<file path="src/rtl/imm_encoder.sv">
// imm_encoder: packs RISC-V instruction fields plus a sign-extended immediate
// into a 32-bit instruction word, flags immediates that the chosen format
// cannot represent, and buffers results in a 2-entry output FIFO.
//
// Handshake: a transfer happens on a rising edge where valid and ready are
// both 1 (in_valid/in_ready on the request side, out_valid/out_ready on the
// result side). in_ready depends only on registered occupancy, never on
// out_ready, and out_valid/instr/err hold steady until the head is popped.
module imm_encoder #(
    parameter int ERR_CNT_W = 16
) (
    input  logic                 clk,
    input  logic                 rst,
    input  logic                 in_valid,
    output logic                 in_ready,
    input  logic [6:0]           opcode,
    input  logic [4:0]           rd,
    input  logic [4:0]           rs1,
    input  logic [4:0]           rs2,
    input  logic [2:0]           funct3,
    input  logic [6:0]           funct7,
    input  logic [31:0]          imm,
    input  logic [2:0]           imm_src,
    output logic                 out_valid,
    input  logic                 out_ready,
    output logic [31:0]          instr,
    output logic                 err,
    output logic [ERR_CNT_W-1:0] err_cnt
);

    localparam logic [2:0] SRC_I     = 3'b000;
    localparam logic [2:0] SRC_S     = 3'b001;
    localparam logic [2:0] SRC_B     = 3'b010;
    localparam logic [2:0] SRC_U     = 3'b011;
    localparam logic [2:0] SRC_J     = 3'b100;
    localparam logic [2:0] SRC_SHIFT = 3'b101;

    logic [31:0] enc_word;
    logic [31:0] enc_instr;
    logic        enc_err;

    logic [1:0]  occ;
    logic [31:0] head_instr;
    logic [31:0] tail_instr;
    logic        head_err;
    logic        tail_err;
    logic        push;
    logic        pop;

    // Pack the fields for the selected format and decide representability.
    always_comb begin
        enc_word = 32'h0000_0000;
        enc_err  = 1'b0;
        case (imm_src)
            SRC_I: begin
                enc_word = {imm[11:0], rs1, funct3, rd, opcode};
                enc_err  = (imm[31:11] != '0) && (imm[31:11] != '1);
            end
            SRC_S: begin
                enc_word = {imm[11:5], rs2, rs1, funct3, imm[4:0], opcode};
                enc_err  = (imm[31:11] != '0) && (imm[31:11] != '1);
            end
            SRC_B: begin
                enc_word = {imm[12], imm[10:5], rs2, rs1, funct3, imm[4:1], imm[11], opcode};
                enc_err  = ((imm[31:12] != '0) && (imm[31:12] != '1)) || imm[0];
            end
            SRC_U: begin
                enc_word = {imm[31:12], rd, opcode};
                enc_err  = (imm[11:0] != 12'h000);
            end
            SRC_J: begin
                enc_word = {imm[20], imm[10:1], imm[11], imm[19:12], rd, opcode};
                enc_err  = ((imm[31:20] != '0) && (imm[31:20] != '1)) || imm[0];
            end
            SRC_SHIFT: begin
                enc_word = {funct7, imm[4:0], rs1, funct3, rd, opcode};
                enc_err  = (imm[31:5] != '0);
            end
            default: begin
                enc_word = 32'h0000_0000;
                enc_err  = 1'b1;
            end
        endcase
        // Flagged entries never carry a partially packed word.
        enc_instr = enc_err ? 32'h0000_0000 : enc_word;
    end

    assign in_ready  = (occ != 2'd2);
    assign out_valid = (occ != 2'd0);
    assign push      = in_valid && in_ready;
    assign pop       = out_valid && out_ready;

    // Two-slot buffer: head is the oldest entry, tail the younger one.
    always_ff @(posedge clk) begin
        if (rst) begin
            occ        <= 2'd0;
            head_instr <= 32'h0000_0000;
            head_err   <= 1'b0;
            tail_instr <= 32'h0000_0000;
            tail_err   <= 1'b0;
        end else begin
            if (pop) begin
                if (occ == 2'd2) begin
                    head_instr <= tail_instr;
                    head_err   <= tail_err;
                end else if (push) begin
                    head_instr <= enc_instr;
                    head_err   <= enc_err;
                end
            end else if (push) begin
                if (occ == 2'd0) begin
                    head_instr <= enc_instr;
                    head_err   <= enc_err;
                end else begin
                    tail_instr <= enc_instr;
                    tail_err   <= enc_err;
                end
            end
            occ <= occ + {1'b0, push} - {1'b0, pop};
        end
    end

    // Saturating count of accepted requests that were flagged.
    always_ff @(posedge clk) begin
        if (rst) begin
            err_cnt <= '0;
        end else if (push && enc_err && (err_cnt != '1)) begin
            err_cnt <= err_cnt + 1'b1;
        end
    end

    assign instr = out_valid ? head_instr : 32'h0000_0000;
    assign err   = out_valid ? head_err : 1'b0;

endmodule

</file>
<file path="config.mk">
export PLATFORM = ihp-sg13g2
export DESIGN_NAME = imm_encoder
export DESIGN_NICKNAME = d
export VERILOG_FILES = /design/src/rtl/imm_encoder.sv
export SDC_FILE = /design/constraint.sdc
export NUM_CORES = 1
export LEC_CHECK = 0
export BUFFER_PORTS_ARGS = -buffer_cell sg13g2_buf_4
export CAP_MARGIN = 20
export CORE_ASPECT_RATIO = 1.1
export CORE_MARGIN = 20
export CORE_UTILIZATION = 51
export DETAILED_ROUTE_END_ITERATION = 8
export PLACE_DENSITY = 0.86
export REMOVE_ABC_BUFFERS = 1
export SLEW_MARGIN = 15
export SYNTH_ARGS = -nofsm -noshare
export SYNTH_HDL_FRONTEND = slang
export SYNTH_SLANG_ARGS = --single-unit
export TNS_END_PERCENT = 20
</file>
<file path="constraint.sdc">
create_clock -name clk -period 1.4 [get_ports clk]
set_input_delay 0.21 -clock clk [delete_from_list [all_inputs] [get_ports clk]]
set_output_delay 0.21 -clock clk [all_outputs]
set_load 0.02 [all_outputs]
</file>
<file path="ihp-sg13g2_excerpts/config.mk">
# From ihp-sg13g2/config.mk (excerpt)
# The design's config.mk overrides what is set with ?=.
export DONT_USE_CELLS += \
sg13g2_lgcp_1 \
sg13g2_sighold \
sg13g2_slgcp_1 \
sg13g2_dfrbp_2
export IO_PLACER_V ?= Metal2
export IO_PLACER_H ?= Metal3
export CORE_MARGIN ?= 17.5
export PLACE_DENSITY ?= 0.65
export MIN_ROUTING_LAYER    ?= Metal2
export MAX_ROUTING_LAYER    ?= Metal5
</file>
<file path="ihp-sg13g2_excerpts/tech.lef">
# From ihp-sg13g2/lef/sg13g2_tech.lef (excerpt)
LAYER Metal1
  TYPE ROUTING ;
  DIRECTION HORIZONTAL ;
  PITCH 0.42 ;
  WIDTH 0.16 ;
END Metal1
LAYER Metal2
  TYPE ROUTING ;
  DIRECTION VERTICAL ;
  PITCH 0.48 ;
  WIDTH 0.20 ;
END Metal2
LAYER Metal3
  TYPE ROUTING ;
  DIRECTION HORIZONTAL ;
  PITCH 0.42 ;
  WIDTH 0.20 ;
END Metal3
LAYER Metal4
  TYPE ROUTING ;
  DIRECTION VERTICAL ;
  PITCH 0.48 ;
  WIDTH 0.20 ;
END Metal4
LAYER Metal5
  TYPE ROUTING ;
  DIRECTION HORIZONTAL ;
  PITCH 0.42 ;
  WIDTH 0.20 ;
END Metal5
# From ihp-sg13g2/lef/sg13g2_stdcell.lef (excerpt)
SITE CoreSite
  CLASS CORE ;
  SIZE 0.48 BY 3.78 ;
END CoreSite
</file>
<file path="ihp-sg13g2_excerpts/setRC.tcl">
# From ihp-sg13g2/setRC.tcl (excerpt)
# kohm/um and pF/um, for estimates until the routed wires are extracted.
set_layer_rc -layer Metal2 -resistance 2.53519E-03 -capacitance 1.69121E-04
set_layer_rc -layer Metal3 -resistance 1.54329E-03 -capacitance 1.82832E-04
set_layer_rc -layer Metal4 -resistance 6.31424E-04 -capacitance 1.66454E-04
set_layer_rc -layer Metal5 -resistance 6.84051E-04 -capacitance 8.57431E-05
set_wire_rc -signal -resistance 2.07259E-03 -capacitance 1.73072E-04
set_wire_rc -clock -resistance 2.48603E-03 -capacitance 1.44812E-04
</file>
<file path="ihp-sg13g2_excerpts/cells.lib">
/* Parts of the Liberty data used for synthesis and timing (excerpt, values as in the source).
   Cells: for some kinds of gate, the type with the most total area after synthesis of the first
   run. Some cells of the worst setup path after layout of the first run are included. Delay tables
   are given for some arcs of that path, cut to the rows and columns near its slews and loads. Of an
   arc's conditions, only those that set its delay on the path are kept. Everything else is left
   out. */
/* ihp-sg13g2/lib/sg13g2_stdcell_typ_1p20V_25C.lib */
library (sg13g2_stdcell_typ_1p20V_25C) {
  delay_model : table_lookup;
  capacitive_load_unit (1,pf);
  leakage_power_unit : "1pW";
  time_unit : "1ns";
  voltage_unit : "1V";
  nom_temperature : 25;
  nom_voltage : 1.2;
  operating_conditions (sg13g2_stdcell_typ_1p20V_25C) {
    process : 1;
    temperature : 25;
    voltage : 1.2;
  }
  lu_table_template (TIMING_DELAY_7x7ds1) {
    variable_1 : input_net_transition;
    variable_2 : total_output_net_capacitance;
  }
  cell (sg13g2_a221oi_1) {
    area : 14.5152;
    cell_leakage_power : 157.856;
    pin (Y) {
      direction : "output";
      function : "!((A1*A2)+(B1*B2)+C1)";
      timing () {
        related_pin : "B1";
        timing_sense : negative_unate;
        timing_type : combinational;
        when : "(A1 * !A2 * B2 * !C1)";
        cell_fall (TIMING_DELAY_7x7ds1) {
          index_1 ("0.0186, 0.0966");
          index_2 ("0.001, 0.0234");
          values ( \
            "0.0456987, 0.140543", \
            "0.0772352, 0.182867" \
          );
        }
      }
    }
    pin (A1) {
      direction : "input";
      capacitance : 0.00296655;
    }
    pin (A2) {
      direction : "input";
      capacitance : 0.00300247;
    }
    pin (B1) {
      direction : "input";
      capacitance : 0.00292453;
    }
    pin (B2) {
      direction : "input";
      capacitance : 0.00302059;
    }
    pin (C1) {
      direction : "input";
      capacitance : 0.0028559;
    }
  }
  cell (sg13g2_buf_1) {
    area : 7.2576;
    cell_leakage_power : 110.317;
    pin (X) {
      direction : "output";
      function : "A";
      timing () {
        related_pin : "A";
        timing_sense : positive_unate;
        timing_type : combinational;
        cell_fall (TIMING_DELAY_7x7ds1) {
          index_1 ("0.0186, 0.0966");
          index_2 ("0.001, 0.0234");
          values ( \
            "0.0526983, 0.107891", \
            "0.0854813, 0.142136" \
          );
        }
      }
    }
    pin (A) {
      direction : "input";
      capacitance : 0.00226339;
    }
  }
  cell (sg13g2_buf_4) {
    area : 14.5152;
    pin (X) {
      direction : "output";
      function : "A";
      timing () {
        related_pin : "A";
        timing_sense : positive_unate;
        timing_type : combinational;
        cell_rise (TIMING_DELAY_7x7ds1) {
          index_1 ("0.0186, 0.0966, 0.174");
          index_2 ("0.001, 0.0936");
          values ( \
            "0.0708627, 0.146472", \
            "0.112562, 0.189354", \
            "0.142069, 0.221334" \
          );
        }
      }
    }
    pin (A) {
      direction : "input";
      capacitance : 0.00370215;
    }
  }
  cell (sg13g2_buf_8) {
    area : 23.5872;
    pin (X) {
      direction : "output";
      function : "A";
      timing () {
        related_pin : "A";
        timing_sense : positive_unate;
        timing_type : combinational;
        cell_rise (TIMING_DELAY_7x7ds1) {
          index_1 ("0.0186, 0.0966");
          index_2 ("0.001, 0.1872, 0.312");
          values ( \
            "0.0558704, 0.128711, 0.172578", \
            "0.0936785, 0.167695, 0.211413" \
          );
        }
      }
    }
    pin (A) {
      direction : "input";
      capacitance : 0.00856578;
    }
  }
  cell (sg13g2_dfrbpq_1) {
    area : 48.9888;
    cell_leakage_power : 510.516;
    pin (Q) {
      direction : "output";
      function : "IQ";
    }
    pin (CLK) {
      direction : "input";
      capacitance : 0.00276968;
    }
    pin (D) {
      direction : "input";
      capacitance : 0.00141962;
    }
    pin (RESET_B) {
      direction : "input";
      capacitance : 0.00508666;
    }
    ff (IQ,IQN) {
      clear : "RESET_B'";
      clocked_on : "CLK";
      next_state : "D";
    }
  }
  cell (sg13g2_mux2_1) {
    area : 18.144;
    cell_leakage_power : 246.339;
    pin (X) {
      direction : "output";
      function : "(!S*A0)+(S*A1)";
    }
    pin (A0) {
      direction : "input";
      capacitance : 0.00278055;
    }
    pin (A1) {
      direction : "input";
      capacitance : 0.00288461;
    }
    pin (S) {
      direction : "input";
      capacitance : 0.00505031;
    }
  }
  cell (sg13g2_nand4_1) {
    area : 10.8864;
    pin (Y) {
      direction : "output";
      function : "!(A*B*C*D)";
      timing () {
        related_pin : "C";
        timing_sense : negative_unate;
        timing_type : combinational;
        cell_fall (TIMING_DELAY_7x7ds1) {
          index_1 ("0.0186, 0.0966");
          index_2 ("0.001, 0.0234");
          values ( \
            "0.0791897, 0.257114", \
            "0.10484, 0.287102" \
          );
        }
      }
    }
    pin (A) {
      direction : "input";
      capacitance : 0.00287103;
    }
    pin (B) {
      direction : "input";
      capacitance : 0.00301034;
    }
    pin (C) {
      direction : "input";
      capacitance : 0.00302907;
    }
    pin (D) {
      direction : "input";
      capacitance : 0.00299934;
    }
  }
  cell (sg13g2_nor2_1) {
    area : 7.2576;
    cell_leakage_power : 82.9235;
    pin (Y) {
      direction : "output";
      function : "!(A+B)";
    }
    pin (A) {
      direction : "input";
      capacitance : 0.00304068;
    }
    pin (B) {
      direction : "input";
      capacitance : 0.00291906;
    }
  }
  cell (sg13g2_nor3_2) {
    area : 16.3296;
    pin (Y) {
      direction : "output";
      function : "!(A+B+C)";
      timing () {
        related_pin : "A";
        timing_sense : negative_unate;
        timing_type : combinational;
        cell_rise (TIMING_DELAY_7x7ds1) {
          index_1 ("0.0186, 0.0966, 0.174");
          index_2 ("0.001, 0.0468");
          values ( \
            "0.0698204, 0.274513", \
            "0.0948904, 0.301871", \
            "0.109775, 0.323608" \
          );
        }
      }
    }
    pin (A) {
      direction : "input";
      capacitance : 0.00575969;
    }
    pin (B) {
      direction : "input";
      capacitance : 0.0057518;
    }
    pin (C) {
      direction : "input";
      capacitance : 0.00557185;
    }
  }
  cell (sg13g2_or3_1) {
    area : 12.7008;
    pin (X) {
      direction : "output";
      function : "(A+B+C)";
      timing () {
        related_pin : "A";
        timing_sense : positive_unate;
        timing_type : combinational;
        cell_fall (TIMING_DELAY_7x7ds1) {
          index_1 ("0.0186, 0.0966, 0.174");
          index_2 ("0.001, 0.0234");
          values ( \
            "0.132965, 0.207909", \
            "0.159973, 0.235072", \
            "0.178827, 0.255109" \
          );
        }
      }
    }
    pin (A) {
      direction : "input";
      capacitance : 0.00259423;
    }
    pin (B) {
      direction : "input";
      capacitance : 0.00252763;
    }
    pin (C) {
      direction : "input";
      capacitance : 0.00240308;
    }
  }
}
</file>
Yosys cells after proc, flatten, opt, wreduce, memory -nomap -nowiden
Cells that the tools add are included.
Storage, ports and cells
  bits in registers: 84
  input bits: 71
  word-level logic and storage cells: 60
Operators by class
  add/subtract/negate cells: 3
  equal/unequal tests: 11
  mux-type cells: 15
  bitwise operators: 2
  reductions and logical operators: 23
Operator list (number)
  32-bit two-way mux: 7
  32-bit case mux with 6 select lines: 1
  27-bit nonzero test: 1
  12-bit nonzero test: 2
  21-bit != test (second input constant): 1
  21-bit nonzero test: 1
  20-bit != test (second input constant): 1
  20-bit nonzero test: 1
  16-bit by 1-bit adder with 16-bit output (second input constant): 1
  16-bit != test (second input constant): 1
  12-bit != test (second input constant): 1
  2-bit nonzero test: 4
  1-bit logical AND: 7
  3-bit by 2-bit equality test with 1-bit output (second input constant): 2
  3-bit equality test (second input constant): 2
  1-bit two-way mux: 6
  3-bit AND reduction: 2
  1-bit case mux with 5 select lines: 1
  3-bit by 1-bit equality test with 1-bit output (second input constant): 1
  3-bit zero test: 1
  2-bit by 1-bit adder with 2-bit output: 1
  2-bit equality test (second input constant): 1
  2-bit zero test: 1
  1-bit logical OR: 2
  other kinds (4): 5

Longest topological paths before layout
Gate-level depths: netlist of the first run.
  word-level depth: 8
  mapped depth: 10
  mapped depth without buffers: 7

Least setup slack after synthesis of the first run
No wires, ideal clock.
  path type: input port to flip-flop
  from: in imm_src[0]
  to: reg err_cnt[6]
  setup time: 0.122 ns
  arrival time: 1.308 ns
  slack: -0.030 ns
  stages: 10
  cell sequence: buf_4 nor2_1 and2_1 a21oi_1 nor4_2 nor2_1 buf_4 buf_4 nor4_1 mux2_1
On the way
  cells in the longest elaborated chain, start to end: 5
  elaborated cells between the ends (all ways): 10
  classes of those cells: eq/ne: 5; mux: 1; reduce/logical: 4
RTL lines
  from (decl): RTL line 23  | input logic [2:0] imm_src,
  3-bit by 1-bit equality test with 1-bit output / 3-bit zero test (equally long branches): RTL line 54  | case (imm_src)
  2-bit OR reduction (no source line)
  1-bit case mux with 5 select lines *: RTL line 54
  1-bit logical AND * (2 in a row): RTL line 127  | end else if (push && enc_err && (err_cnt != '1)) begin
  to (signal assigned): RTL line 128  | err_cnt <= err_cnt + 1'b1;
  to (decl): RTL line 28  | output logic [ERR_CNT_W-1:0] err_cnt
Mark *: on every way between the ends. The rest lies on a longest branch, timed or not.
A chain may end at the register's enable or synchronous reset.

Worst setup path after layout of the first run
  from: in imm[28]
  to: reg head_instr[13]
On the way
  cells in the longest elaborated chain, start to end: 8
  elaborated cells between the ends (all ways): 19
  classes of those cells: eq/ne: 3; mux: 7; reduce/logical: 9
RTL lines
  from (decl): RTL line 22  | input logic [31:0] imm,
  20-bit != test, or another cell as far along: RTL line 65  | enc_err = ((imm[31:12] != '0) && (imm[31:12] != '1)) || imm[0];
  1-bit logical AND, on equally long branches: RTL line 65, 73
  1-bit logical OR, on equally long branches: RTL line 65, 73
  1-bit case mux with 5 select lines *: RTL line 54
  32-bit two-way mux *: RTL line 85  | enc_instr = enc_err ? 32'h0000_0000 : enc_word;
  32-bit two-way mux, on equally long branches: RTL line 111, 106
  32-bit two-way mux, on equally long branches: RTL line 110, 103
  32-bit two-way mux *: RTL line 102  | if (pop) begin
  to (signal assigned): RTL line 104  | head_instr <= tail_instr;
  to (signal assigned): RTL line 107  | head_instr <= enc_instr;
  to (signal assigned): RTL line 112  | head_instr <= enc_instr;
  to (decl): RTL line 43  | logic [31:0] head_instr;
Mark *: on every way between the ends. The rest lies on a longest branch, timed or not. The select of a mux whose other input is x is not followed.

The excerpt's cells in the synthesized netlist of the first run
Cells by type
  dfrbpq_1: number 84, area of all instances 4115.1 µm²
  a221oi_1: number 42, area of all instances 609.6 µm²
  nor2_1: number 68, area of all instances 493.5 µm²
  nor3_2: number 30, area of all instances 489.9 µm²
  buf_1: number 47, area of all instances 341.1 µm²
  mux2_1: number 18, area of all instances 326.6 µm²
  nand4_1: number 12, area of all instances 130.6 µm²
  buf_8: number 4, area of all instances 94.3 µm²
  buf_4: number 3, area of all instances 43.5 µm²
  or3_1: number 2, area of all instances 25.4 µm²
  types not in the excerpt (25): number 323, area of all instances 2985.3 µm²
  all cells: number 633, area of all instances 9655.0 µm²

Slew, load and delay along the final worst setup path of the first run
With extracted wires. A load is pins plus wire; the timer also models wire resistance, so a delay can differ from the table's value at that load.
Launch
  path type: input port to flip-flop
  arrival at the input port: 0.2100 ns
Arcs
  buf_4: timing arc A->X, edges rise->rise, input wire delay 0.0000 ns, slew at the input 0.0001 ns, fanout 3, load 0.0143 pF, arc delay 0.0718 ns
  buf_1: timing arc A->X, edges rise->rise, input wire delay 0.0001 ns, slew at the input 0.0303 ns, fanout 1, load 0.0051 pF, arc delay 0.0668 ns
  nand4_1: timing arc C->Y, edges rise->fall, input wire delay 0.0001 ns, slew at the input 0.0305 ns, fanout 1, load 0.0051 pF, arc delay 0.1158 ns
  or3_1: timing arc A->X, edges fall->fall, input wire delay 0.0000 ns, slew at the input 0.0936 ns, fanout 2, load 0.0189 pF, arc delay 0.2188 ns
  buf_1: timing arc A->X, edges fall->fall, input wire delay 0.0004 ns, slew at the input 0.0842 ns, fanout 1, load 0.0074 pF, arc delay 0.0963 ns
  a21oi_1: timing arc B1->Y, edges fall->rise, input wire delay 0.0001 ns, slew at the input 0.0336 ns, fanout 1, load 0.0063 pF, arc delay 0.0817 ns
  nor4_2: timing arc D->Y, edges rise->fall, input wire delay 0.0000 ns, slew at the input 0.0784 ns, fanout 3, load 0.0201 pF, arc delay 0.0709 ns
  nor3_2: timing arc A->Y, edges fall->rise, input wire delay 0.0001 ns, slew at the input 0.0682 ns, fanout 3, load 0.0206 pF, arc delay 0.1738 ns
  buf_4: timing arc A->X, edges rise->rise, input wire delay 0.0001 ns, slew at the input 0.1640 ns, fanout 7, load 0.0412 pF, arc delay 0.1722 ns
  buf_8: timing arc A->X, edges rise->rise, input wire delay 0.0005 ns, slew at the input 0.0604 ns, fanout 5, load 0.0230 pF, arc delay 0.0848 ns
  a221oi_1: timing arc B1->Y, edges rise->fall, input wire delay 0.0001 ns, slew at the input 0.0264 ns, fanout 1, load 0.0099 pF, arc delay 0.0870 ns
  nor3_2: timing arc B->Y, edges fall->rise, input wire delay 0.0002 ns, slew at the input 0.1124 ns, fanout 1, load 0.0038 pF, arc delay 0.1053 ns
At the end point
  arrival time: 1.5570 ns
  data required time: 1.5627 ns
  slack: 0.0057 ns

==> out/metrics.cfg, run 1 <==
[setup_path]
crit_required_ps = 1560
cp_max_fo = 7
cp_top_family = simple AND/OR/NAND/NOR gates
max_stage_delay_ps = 220
arrival_ps = 1560
crit_buf_inv = 5
worstSetupPathType = input pin to flop
start_kind = input pin
path_cells = buf_4 > buf_1 > nand4_1 > or3_1 > buf_1 > a21oi_1 > nor4_2 > nor3_2 > buf_4 > buf_8 > a221oi_1 > nor3_2
cp-end-kind = flop
cp_slowest_cell = or3_1

[drt]
metal4RoutedLength_um = 1740
wirelength_um = 25500
ant_nets = 0
drt_iter0_markers = 450
vias = 6025
routed_via_density = 6.30
avgRoutedWirePerCell_um = 26.7
drc = 0
metal2_length_um = 13100
wl_metal3_um = 10600
first_pass_iters = 5

[synth]
synthMuxAreaShare = 0.0338
synth-main-ff-cell = dfrbpq_1
ys_seq_area_frac = 0.426
synth_simple_gate_area_frac = 0.290
synth_comb_area_leader = simple AND/OR/NAND/NOR gates
syn_area_um2 = 9660
yosysWarnings = 1
synth_top_cell_area_share = 0.426
syn_area_per_cell_um2 = 15.3
synth-compound-area-share = 0.177
yosysTopAreaCell = dfrbpq_1
netlist_top_cells_area = dfrbpq_1 43%, a221oi_1 6.3%, nor2_1 5.1%, nor3_2 5.1%, a21oi_1 5.0%
synth_cell_types = 35
synth-xor-area-share = 0.00150
ys_ff_latch = 84
syn_inst = 633

[final_layout]
final_area_um2 = 13800
nFillCells = 763
utilization = 0.755
layout_common_cells = 128 x buf_4, 114 x buf_1, 84 x tiehi
drive_above_1_share = 0.249
final_common_cell = buf_4
n_antenna_cell = 0
fin_nets = 1018
area_delta_synth_final_pct = 42.8

[floorplan]
core-area_um2 = 18300
die_w_um = 171
num_rows = 37
pin_count = 122
initial_core_util = 0.529
dieArea_um2 = 31600
tap_cells = 0
die_h_um = 184

[sta]
fin_ws_ps = 5.69
hold_violations = 0
fin_crit_sh = 0.996
fmax_mhz = 717
final.setup.tns_ps = 0
finalSetupViolations = 0
period_minus_slack_ps = 1390
fanout_violations = 1
drv_slew = 0
rsz0062_at_grt = yes
worst_pin_slew_ps = 288
slew_headroom = 0.885
skew_ps = 7.53

[clock_network]
clock_sinks = 84
cts_tree = done
path_clk_slew_ps = 30
clock_path_buffers = 2
cts_made_buffers = 17
cts-htree-levels = 4
insertion_delay_ps = 300
root_buffer = buf_8

[grt]
grt_usage = 0.107
antenna_found_initial = 0
grt_max_degree = 17
overflow = 0
grt_first_pass_wirelength_um = 38800
grt_pass1_vias = 5778

[power_and_ir_drop]
cellPowerDensity_nw_per_um2 = 502
ir_drop_v = 0.0116
p_leak_nw = 394

[placement]
io_buffers = 121
place_ws_ps = -266
place_area_um2 = 12700
place_hpwl_um = 20100
gp_congestion = 0.551

[run_status]
status = finished, violations left
violations = fanout limit

[worst_hold_path]
hp-class = input pin to flop

[flow_run]
drv_cap = 0

[layout make-up]
type	instances	area (µm²)	share of cell area
timing repair buffer	273	3160	0.229
clock buffer	17	749	0.0543
clock inverter	12	65.3	0.00474
sequential	84	4120	0.299
multi-input combinational	462	4960	0.359
tie	84	610	0.0442
inverter	25	136	0.00987
[state kept, by name, indices dropped and copies added (netlist names)]
| name | flops |
|---|---|
| head_err | 1 |
| occ | 2 |
| err_cnt | 16 |
| tail_err | 1 |
| tail_instr | 32 |
| head_instr | 32 |
[what timing repair did]
action	in CTS	in global routing
setup buffers	1	12
hold buffers	0	0
setup endpoints to repair	21	88
endpoints found under the hold margin	0	0
resized for setup	4	33
pin swaps	1	15
[metrics by stage]
stage	hold slack, ps	cells	power (mW)
after CTS	92.4	946	6.89
after floorplan	263	655	3.84
final	102	957	6.92
after detailed placement	288	916	4.35
after global placement	281	916	4.32
after global routing	83.0	957	7.13
[report_power, final]
part | switching, mW | internal [mW]
clock network | 0.801 | 1.73
registers | 0.0344 | 3.38
logic | 0.531 | 0.444
total | 1.37 | 5.56
[kinds of logic (layout without fill, tap and decap cells)]
group | count (synthesis) | in the layout
flops | 84 | 84
compound gates | 155 | 155
buf+inv | 86 | 327
other cells | 1 | 84
xor+xnor | 1 | 1
simple gates | 288 | 288
mux | 18 | 18
[synthesized netlist by cell type, types with 9 or more instances]
cell and n:
a21oi_1 53, a221oi_1 42, a22oi_1 32, and2_1 9
buf_1 47, dfrbpq_1 84, inv_1 25, mux2_1 18
nand2_1 45, nand3_1 31, nand4_1 12, nor2_1 68
nor2b_1 41, nor3_1 15, nor3_2 30, o21ai_1 23
[metal layers]
metal | global-route usage | part of all wire | vias to the layer above
Metal1 | - | - | 2903
Metal2 | 0.277 | 0.51 | 2795
Metal3 | 0.161 | 0.42 | 314
Metal4 | 0.00303 | 0.068 | 13
Metal5 | 0 | 0.0041 | -
[worst register-to-register path, stage by stage, from the launching register on]
cell      delay [ps]
dfrbpq_2         190
and4_1           170
and2_2           120
nand4_1          190
buf_1            130
nor2_1            70
or2_2            180
nor3_2            70
mux2_1           130
[worst paths after layout]
path	startpoint	to	slack (ps)	cells after the start
worst max-delay path	imm[28]	head_instr[13]	6	12
worst min-delay path	opcode[3]	tail_instr[3]	100	3
worst max register to register	err_cnt[0]	err_cnt[5]	30	8
worst min register to register	tail_instr[3]	tail_instr[3]	300	2
Power figures use the tool's default switching activity.
==> run 2, diff against run 1 <==
--- a/config.mk
+++ b/config.mk
@@ -12,6 +12,7 @@
 export CORE_UTILIZATION = 51
 export DETAILED_ROUTE_END_ITERATION = 8
 export PLACE_DENSITY = 0.86
+export RECOVER_POWER = 50
 export REMOVE_ABC_BUFFERS = 1
 export SLEW_MARGIN = 15
 export SYNTH_ARGS = -nofsm -noshare
==> out/metrics.cfg, run 2 (synthesis gave the netlist of run 1 again) <==
[sta]
skew_ps = 7.88
whs_ps = 101
hold_violations = 0
fin_crit_sh = 0.994
fmax_mhz = 718
finalSetupViolations = 0
rsz0062_at_grt = yes
drv_slew = 0
fanout_violations = 1
worst_pin_slew_ps = 281
fin_ws_ps = 7.74
slew_headroom = 0.888
period_minus_slack_ps = 1390

[final_layout]
area_delta_synth_final_pct = 42.4
drive_above_1_share = 0.242
utilization = 0.753
layout_common_cells = 123 x buf_4, 119 x buf_1, 84 x tiehi
fin_cells = 957
fin_nets = 1018
top_regs = head_instr (32), tail_instr (32), err_cnt (16)
final_common_cell = buf_4
n_antenna_cell = 0

[setup_path]
reg2reg_depth = 8
crit_required_ps = 1560
path_cells = buf_4 > buf_1 > nand4_1 > or3_1 > buf_1 > a21oi_1 > nor4_2 > nor3_2 > buf_4 > buf_8 > a221oi_1 > nor3_2
cp_slowest_cell = or3_1
worstSetupPathType = input pin to flop
cp_max_fo = 7
cp-end-kind = flop
r2r_start = err_cnt[0]
max_stage_delay_ps = 220
cp_top_family = simple AND/OR/NAND/NOR gates
reg2reg_to = err_cnt[2]
crit_buf_inv = 5
r2r_slack_ps = 30
arrival_ps = 1560
start_kind = input pin

[floorplan]
num_rows = 37
pin_count = 122
initial_core_util = 0.529
core-area_um2 = 18300
dieArea_um2 = 31600
die_h_um = 184
tap_cells = 0
die_w_um = 171

[placement]
gp_congestion = 0.551
place_ws_ps = -266
place_hpwl_um = 20100
dp.cells = 916
io_buffers = 121

[grt]
antenna_found_initial = 0
grt_max_degree = 17
grt_first_pass_wirelength_um = 38800
grt_usage = 0.107
grt_pass1_vias = 5778
overflow = 0

[flow_run]
drv_cap = 0

[drt]
drt_iter0_markers = 439
first_pass_iters = 5
wl_metal3_um = 10600
ant_nets = 0
routed_via_density = 6.27
drc = 0
metal2_length_um = 13100
vias = 6004
wirelength_um = 25500
avgRoutedWirePerCell_um = 26.7
metal4RoutedLength_um = 1730

[clock_network]
clock_sinks = 84
cts.hold.buffers_added = 0
cts-htree-levels = 4
clock_path_buffers = 2
path_clk_slew_ps = 30
root_buffer = buf_8
cts_tree = done
cts_made_buffers = 17
insertion_delay_ps = 300

[worst_hold_path]
hp-class = input pin to flop
holdCritStartpoint = opcode[3]
hold_end = tail_instr[3]
hold_depth = 3

[power_and_ir_drop]
ir_drop_v = 0.0116
power_mw = 6.93
p_leak_nw = 395
cellPowerDensity_nw_per_um2 = 504

[run_status]
violations = fanout limit
status = finished, violations left

-- run 2: changes by cell type in the layout (fill, tap and decap cells not counted) --
cell	previous run	this run
buf_1	114	119
buf_4	128	123
nand2_2	2	1
nand2_1	43	44
-- run 2: repair_timing --
action                     4_1_cts  5_1_grt
hold endpoints to repair         0        0
pin swaps                        1       15
setup buffers                    1       12
setup endpoints to repair       21       88
resized for setup                4       33
gates cloned                     0        0
-- run 2: worst min-delay path, cell delays in order --
cell and delay, ps:
buf_4 60, nand3_1 30, a21oi_1 50
-- run 2: stage by stage --
step / cell area, µm² / TNS, ps
after floorplan: 9720 / -44680
after global placement: 12700 / -15090
after detailed placement: 12700 / -16980
after CTS: 13500 / 0
after global routing: 13700 / -1420
final: 13700 / 0
-- run 2: report_power, final --
group / internal, mW / total [mW] / switching (mW)
clock network: 1.73 / 2.54 / 0.804
logic: 0.444 / 0.975 / 0.530
registers: 3.38 / 3.41 / 0.0344
-- run 2: how the worst max path moves through the flow --
stage,startpoint,end,slack (ps),depth (start not counted)
after floorplan,imm[27],err_cnt[6],-800,7
after global placement,imm[14],head_instr[30],-230,10
after detailed placement,imm[14],head_instr[30],-270,10
after CTS,occ[1],instr[7],0.2,5
after global routing,err_cnt[2],err_cnt[15],-80,8
final,imm[28],head_instr[13],8,12
-- run 2: area by class of cell --
cell class | instances | area [µm²]
Inverter | 25 | 136
Clock buffer | 17 | 749
Fill cell | 768 | 4510
Sequential cell | 84 | 4120
Tie cell | 84 | 610
Multi-Input combinational cell | 462 | 4950
Timing Repair Buffer | 273 | 3120
Clock inverter | 12 | 65.3
-- run 2: per-layer routing --
metal	GRT usage	part of all wire	vias to the layer above
Metal5	0	0.0016	-
Metal4	0.00303	0.068	7
Metal3	0.161	0.42	308
Metal2	0.277	0.51	2785
Metal1	-	-	2904
==> run 3, diff against run 2 <==
--- a/config.mk
+++ b/config.mk
@@ -9,9 +9,9 @@
 export CAP_MARGIN = 20
 export CORE_ASPECT_RATIO = 1.1
 export CORE_MARGIN = 20
-export CORE_UTILIZATION = 51
+export CORE_UTILIZATION = 55
 export DETAILED_ROUTE_END_ITERATION = 8
-export PLACE_DENSITY = 0.86
+export PLACE_DENSITY = 0.88
 export RECOVER_POWER = 50
 export REMOVE_ABC_BUFFERS = 1
 export SLEW_MARGIN = 15
==> constraint.sdc (replaced) <==
create_clock -name clk -period 1.5 [get_ports clk]
set_input_delay 0.225 -clock clk [delete_from_list [all_inputs] [get_ports clk]]
set_output_delay 0.225 -clock clk [all_outputs]
set_load 0.02 [all_outputs]
==> out/metrics.cfg, run 3 (synthesis gave the netlist of run 1 again) <==
[setup_path]
path_cells = and4_1 > and2_1 > nand4_1 > buf_2 > nor2_2 > buf_2 > nand4_1 > o21ai_1 > nor2b_1
max_stage_delay_ps = 210
reg2reg_to = err_cnt[15]
cp_top_family = simple AND/OR/NAND/NOR gates
crit_required_ps = 1720
arrival_ps = 1650
cp_max_fo = 4
cp_slowest_cell = dfrbpq_1
worstSetupPathType = flop to flop
start_kind = flop
cp-end-kind = flop
crit_buf_inv = 2
worst-path-stages = 9
reg2reg_depth = 9
r2r_slack_ps = 60
r2r_start = err_cnt[2]

[worst_hold_path]
hp-class = input pin to flop
hold_depth = 3
holdCritStartpoint = opcode[5]
hold_end = tail_instr[5]

[final_layout]
n_antenna_cell = 0
top_regs = head_instr (32), tail_instr (32), err_cnt (16)
area_delta_synth_final_pct = 34.9
fin_nets = 999
utilization = 0.761
drive_above_1_share = 0.217
final_common_cell = buf_4
layout_common_cells = 118 x buf_4, 114 x buf_1, 84 x dfrbpq_1, 84 x tiehi, 67 x nor2_1

[flow_run]
drv_cap = 0

[clock_network]
cts.hold.buffers_added = 0
root_buffer = buf_4
clock_path_buffers = 2
cts_made_buffers = 17
insertion_delay_ps = 350
cts_tree = done
path_clk_slew_ps = 30
cts-htree-levels = 4
clock_sinks = 84

[power_and_ir_drop]
cellPowerDensity_nw_per_um2 = 421
p_leak_nw = 347
power_mw = 5.48
ir_drop_v = 0.00595

[grt]
overflow = 0
grt_pass1_vias = 5856
antenna_found_initial = 0
grt_usage = 0.113
grt_max_degree = 17
grt_first_pass_wirelength_um = 38800

[sta]
hold_violations = 0
slew_headroom = 0.900
period_minus_slack_ps = 1440
fanout_violations = 1
skew_ps = 5.14
drv_slew = 0
finalSetupViolations = 0
worst_pin_slew_ps = 250
rsz0062_at_grt = yes
fin_crit_sh = 0.957
fmax_mhz = 696

[floorplan]
dieArea_um2 = 29800
pin_count = 122
tap_cells = 0
initial_core_util = 0.564
core-area_um2 = 17100
die_h_um = 179
die_w_um = 166
num_rows = 36

[drt]
first_pass_iters = 5
routed_via_density = 6.31
vias = 5918
avgRoutedWirePerCell_um = 26.3
wirelength_um = 24600
drc = 0
ant_nets = 0
drt_iter0_markers = 528

[placement]
io_buffers = 121
gp_congestion = 0.576
place_hpwl_um = 20000

[run_status]
status = finished, violations left
violations = fanout limit

## run 3: cell types whose count changed in the layout (fill, tap and decap cells not counted), moves of 5 or more
cell	delta
buf_1	-5
buf_16	-16
buf_8	+9
buf_4	-5
## run 3: layout make-up
class                   count  area [µm²]
clock buffers              17         392
tie cells                  84         610
flip-flops and latches     84        4120
repair buffers            254        2840
fillers                   743        4080
multi-input cells         462        4880
inverters                  25         136
clock inverters            12        65.3
## run 3: stage by stage
stage | instances | setup TNS (ps) | area, µm² | setup slack (ps) | hold slack [ps]
CTS | 936 | 0 | 13000 | 9.80 | 48.3
finish | 938 | 0 | 13000 | 63.8 | 63.7
global route | 938 | -54.8 | 13000 | -54.5 | 51.5
floorplan | 655 | -37800 | 9720 | -716 | 267
detailed placement | 907 | -12310 | 12600 | -267 | 285
global placement | 907 | -5160 | 12600 | -128 | 281
## run 3: routing by layer
| metal | wire length, µm | part of all wire | track usage |
|---|---|---|---|
| Metal2 | 12400 | 0.50 | 0.297 |
| Metal4 | 2010 | 0.082 | 0.00673 |
| Metal3 | 10200 | 0.41 | 0.166 |
| Metal5 | 5 | 0.00020 | 0 |
## run 3: worst max-delay path by stage
stage / start / end / slack, ps
3_3_place_gp: imm[23] / tail_instr[24] / -130
6_report: err_cnt[2] / err_cnt[15] / 60
4_1_cts: occ[1] / instr[18] / 10
2_1_floorplan: imm[27] / err_cnt[6] / -720
5_1_grt: err_cnt[2] / err_cnt[15] / -50
3_5_place_dp: imm[10] / tail_instr[22] / -270
## run 3: worst register-to-register path, stage by stage (launching register included)
cell and delay, ps:
dfrbpq_1 210, and4_1 210, and2_1 130, nand4_1 110, buf_2 110, nor2_2 80, buf_2 110, nand4_1 120
o21ai_1 110, nor2b_1 110
## run 3: what timing repair did
action,CTS,global route
pin swaps,0,3
setup buffers,0,2
endpoints found under the setup margin,28,42
resized for setup,1,7
## run 3: power breakdown
part,switching (mW),total [mW],internal (mW)
Clock,0.614,1.44,0.830
Combinational,0.484,0.864,0.380
Sequential,0.0298,3.18,3.15
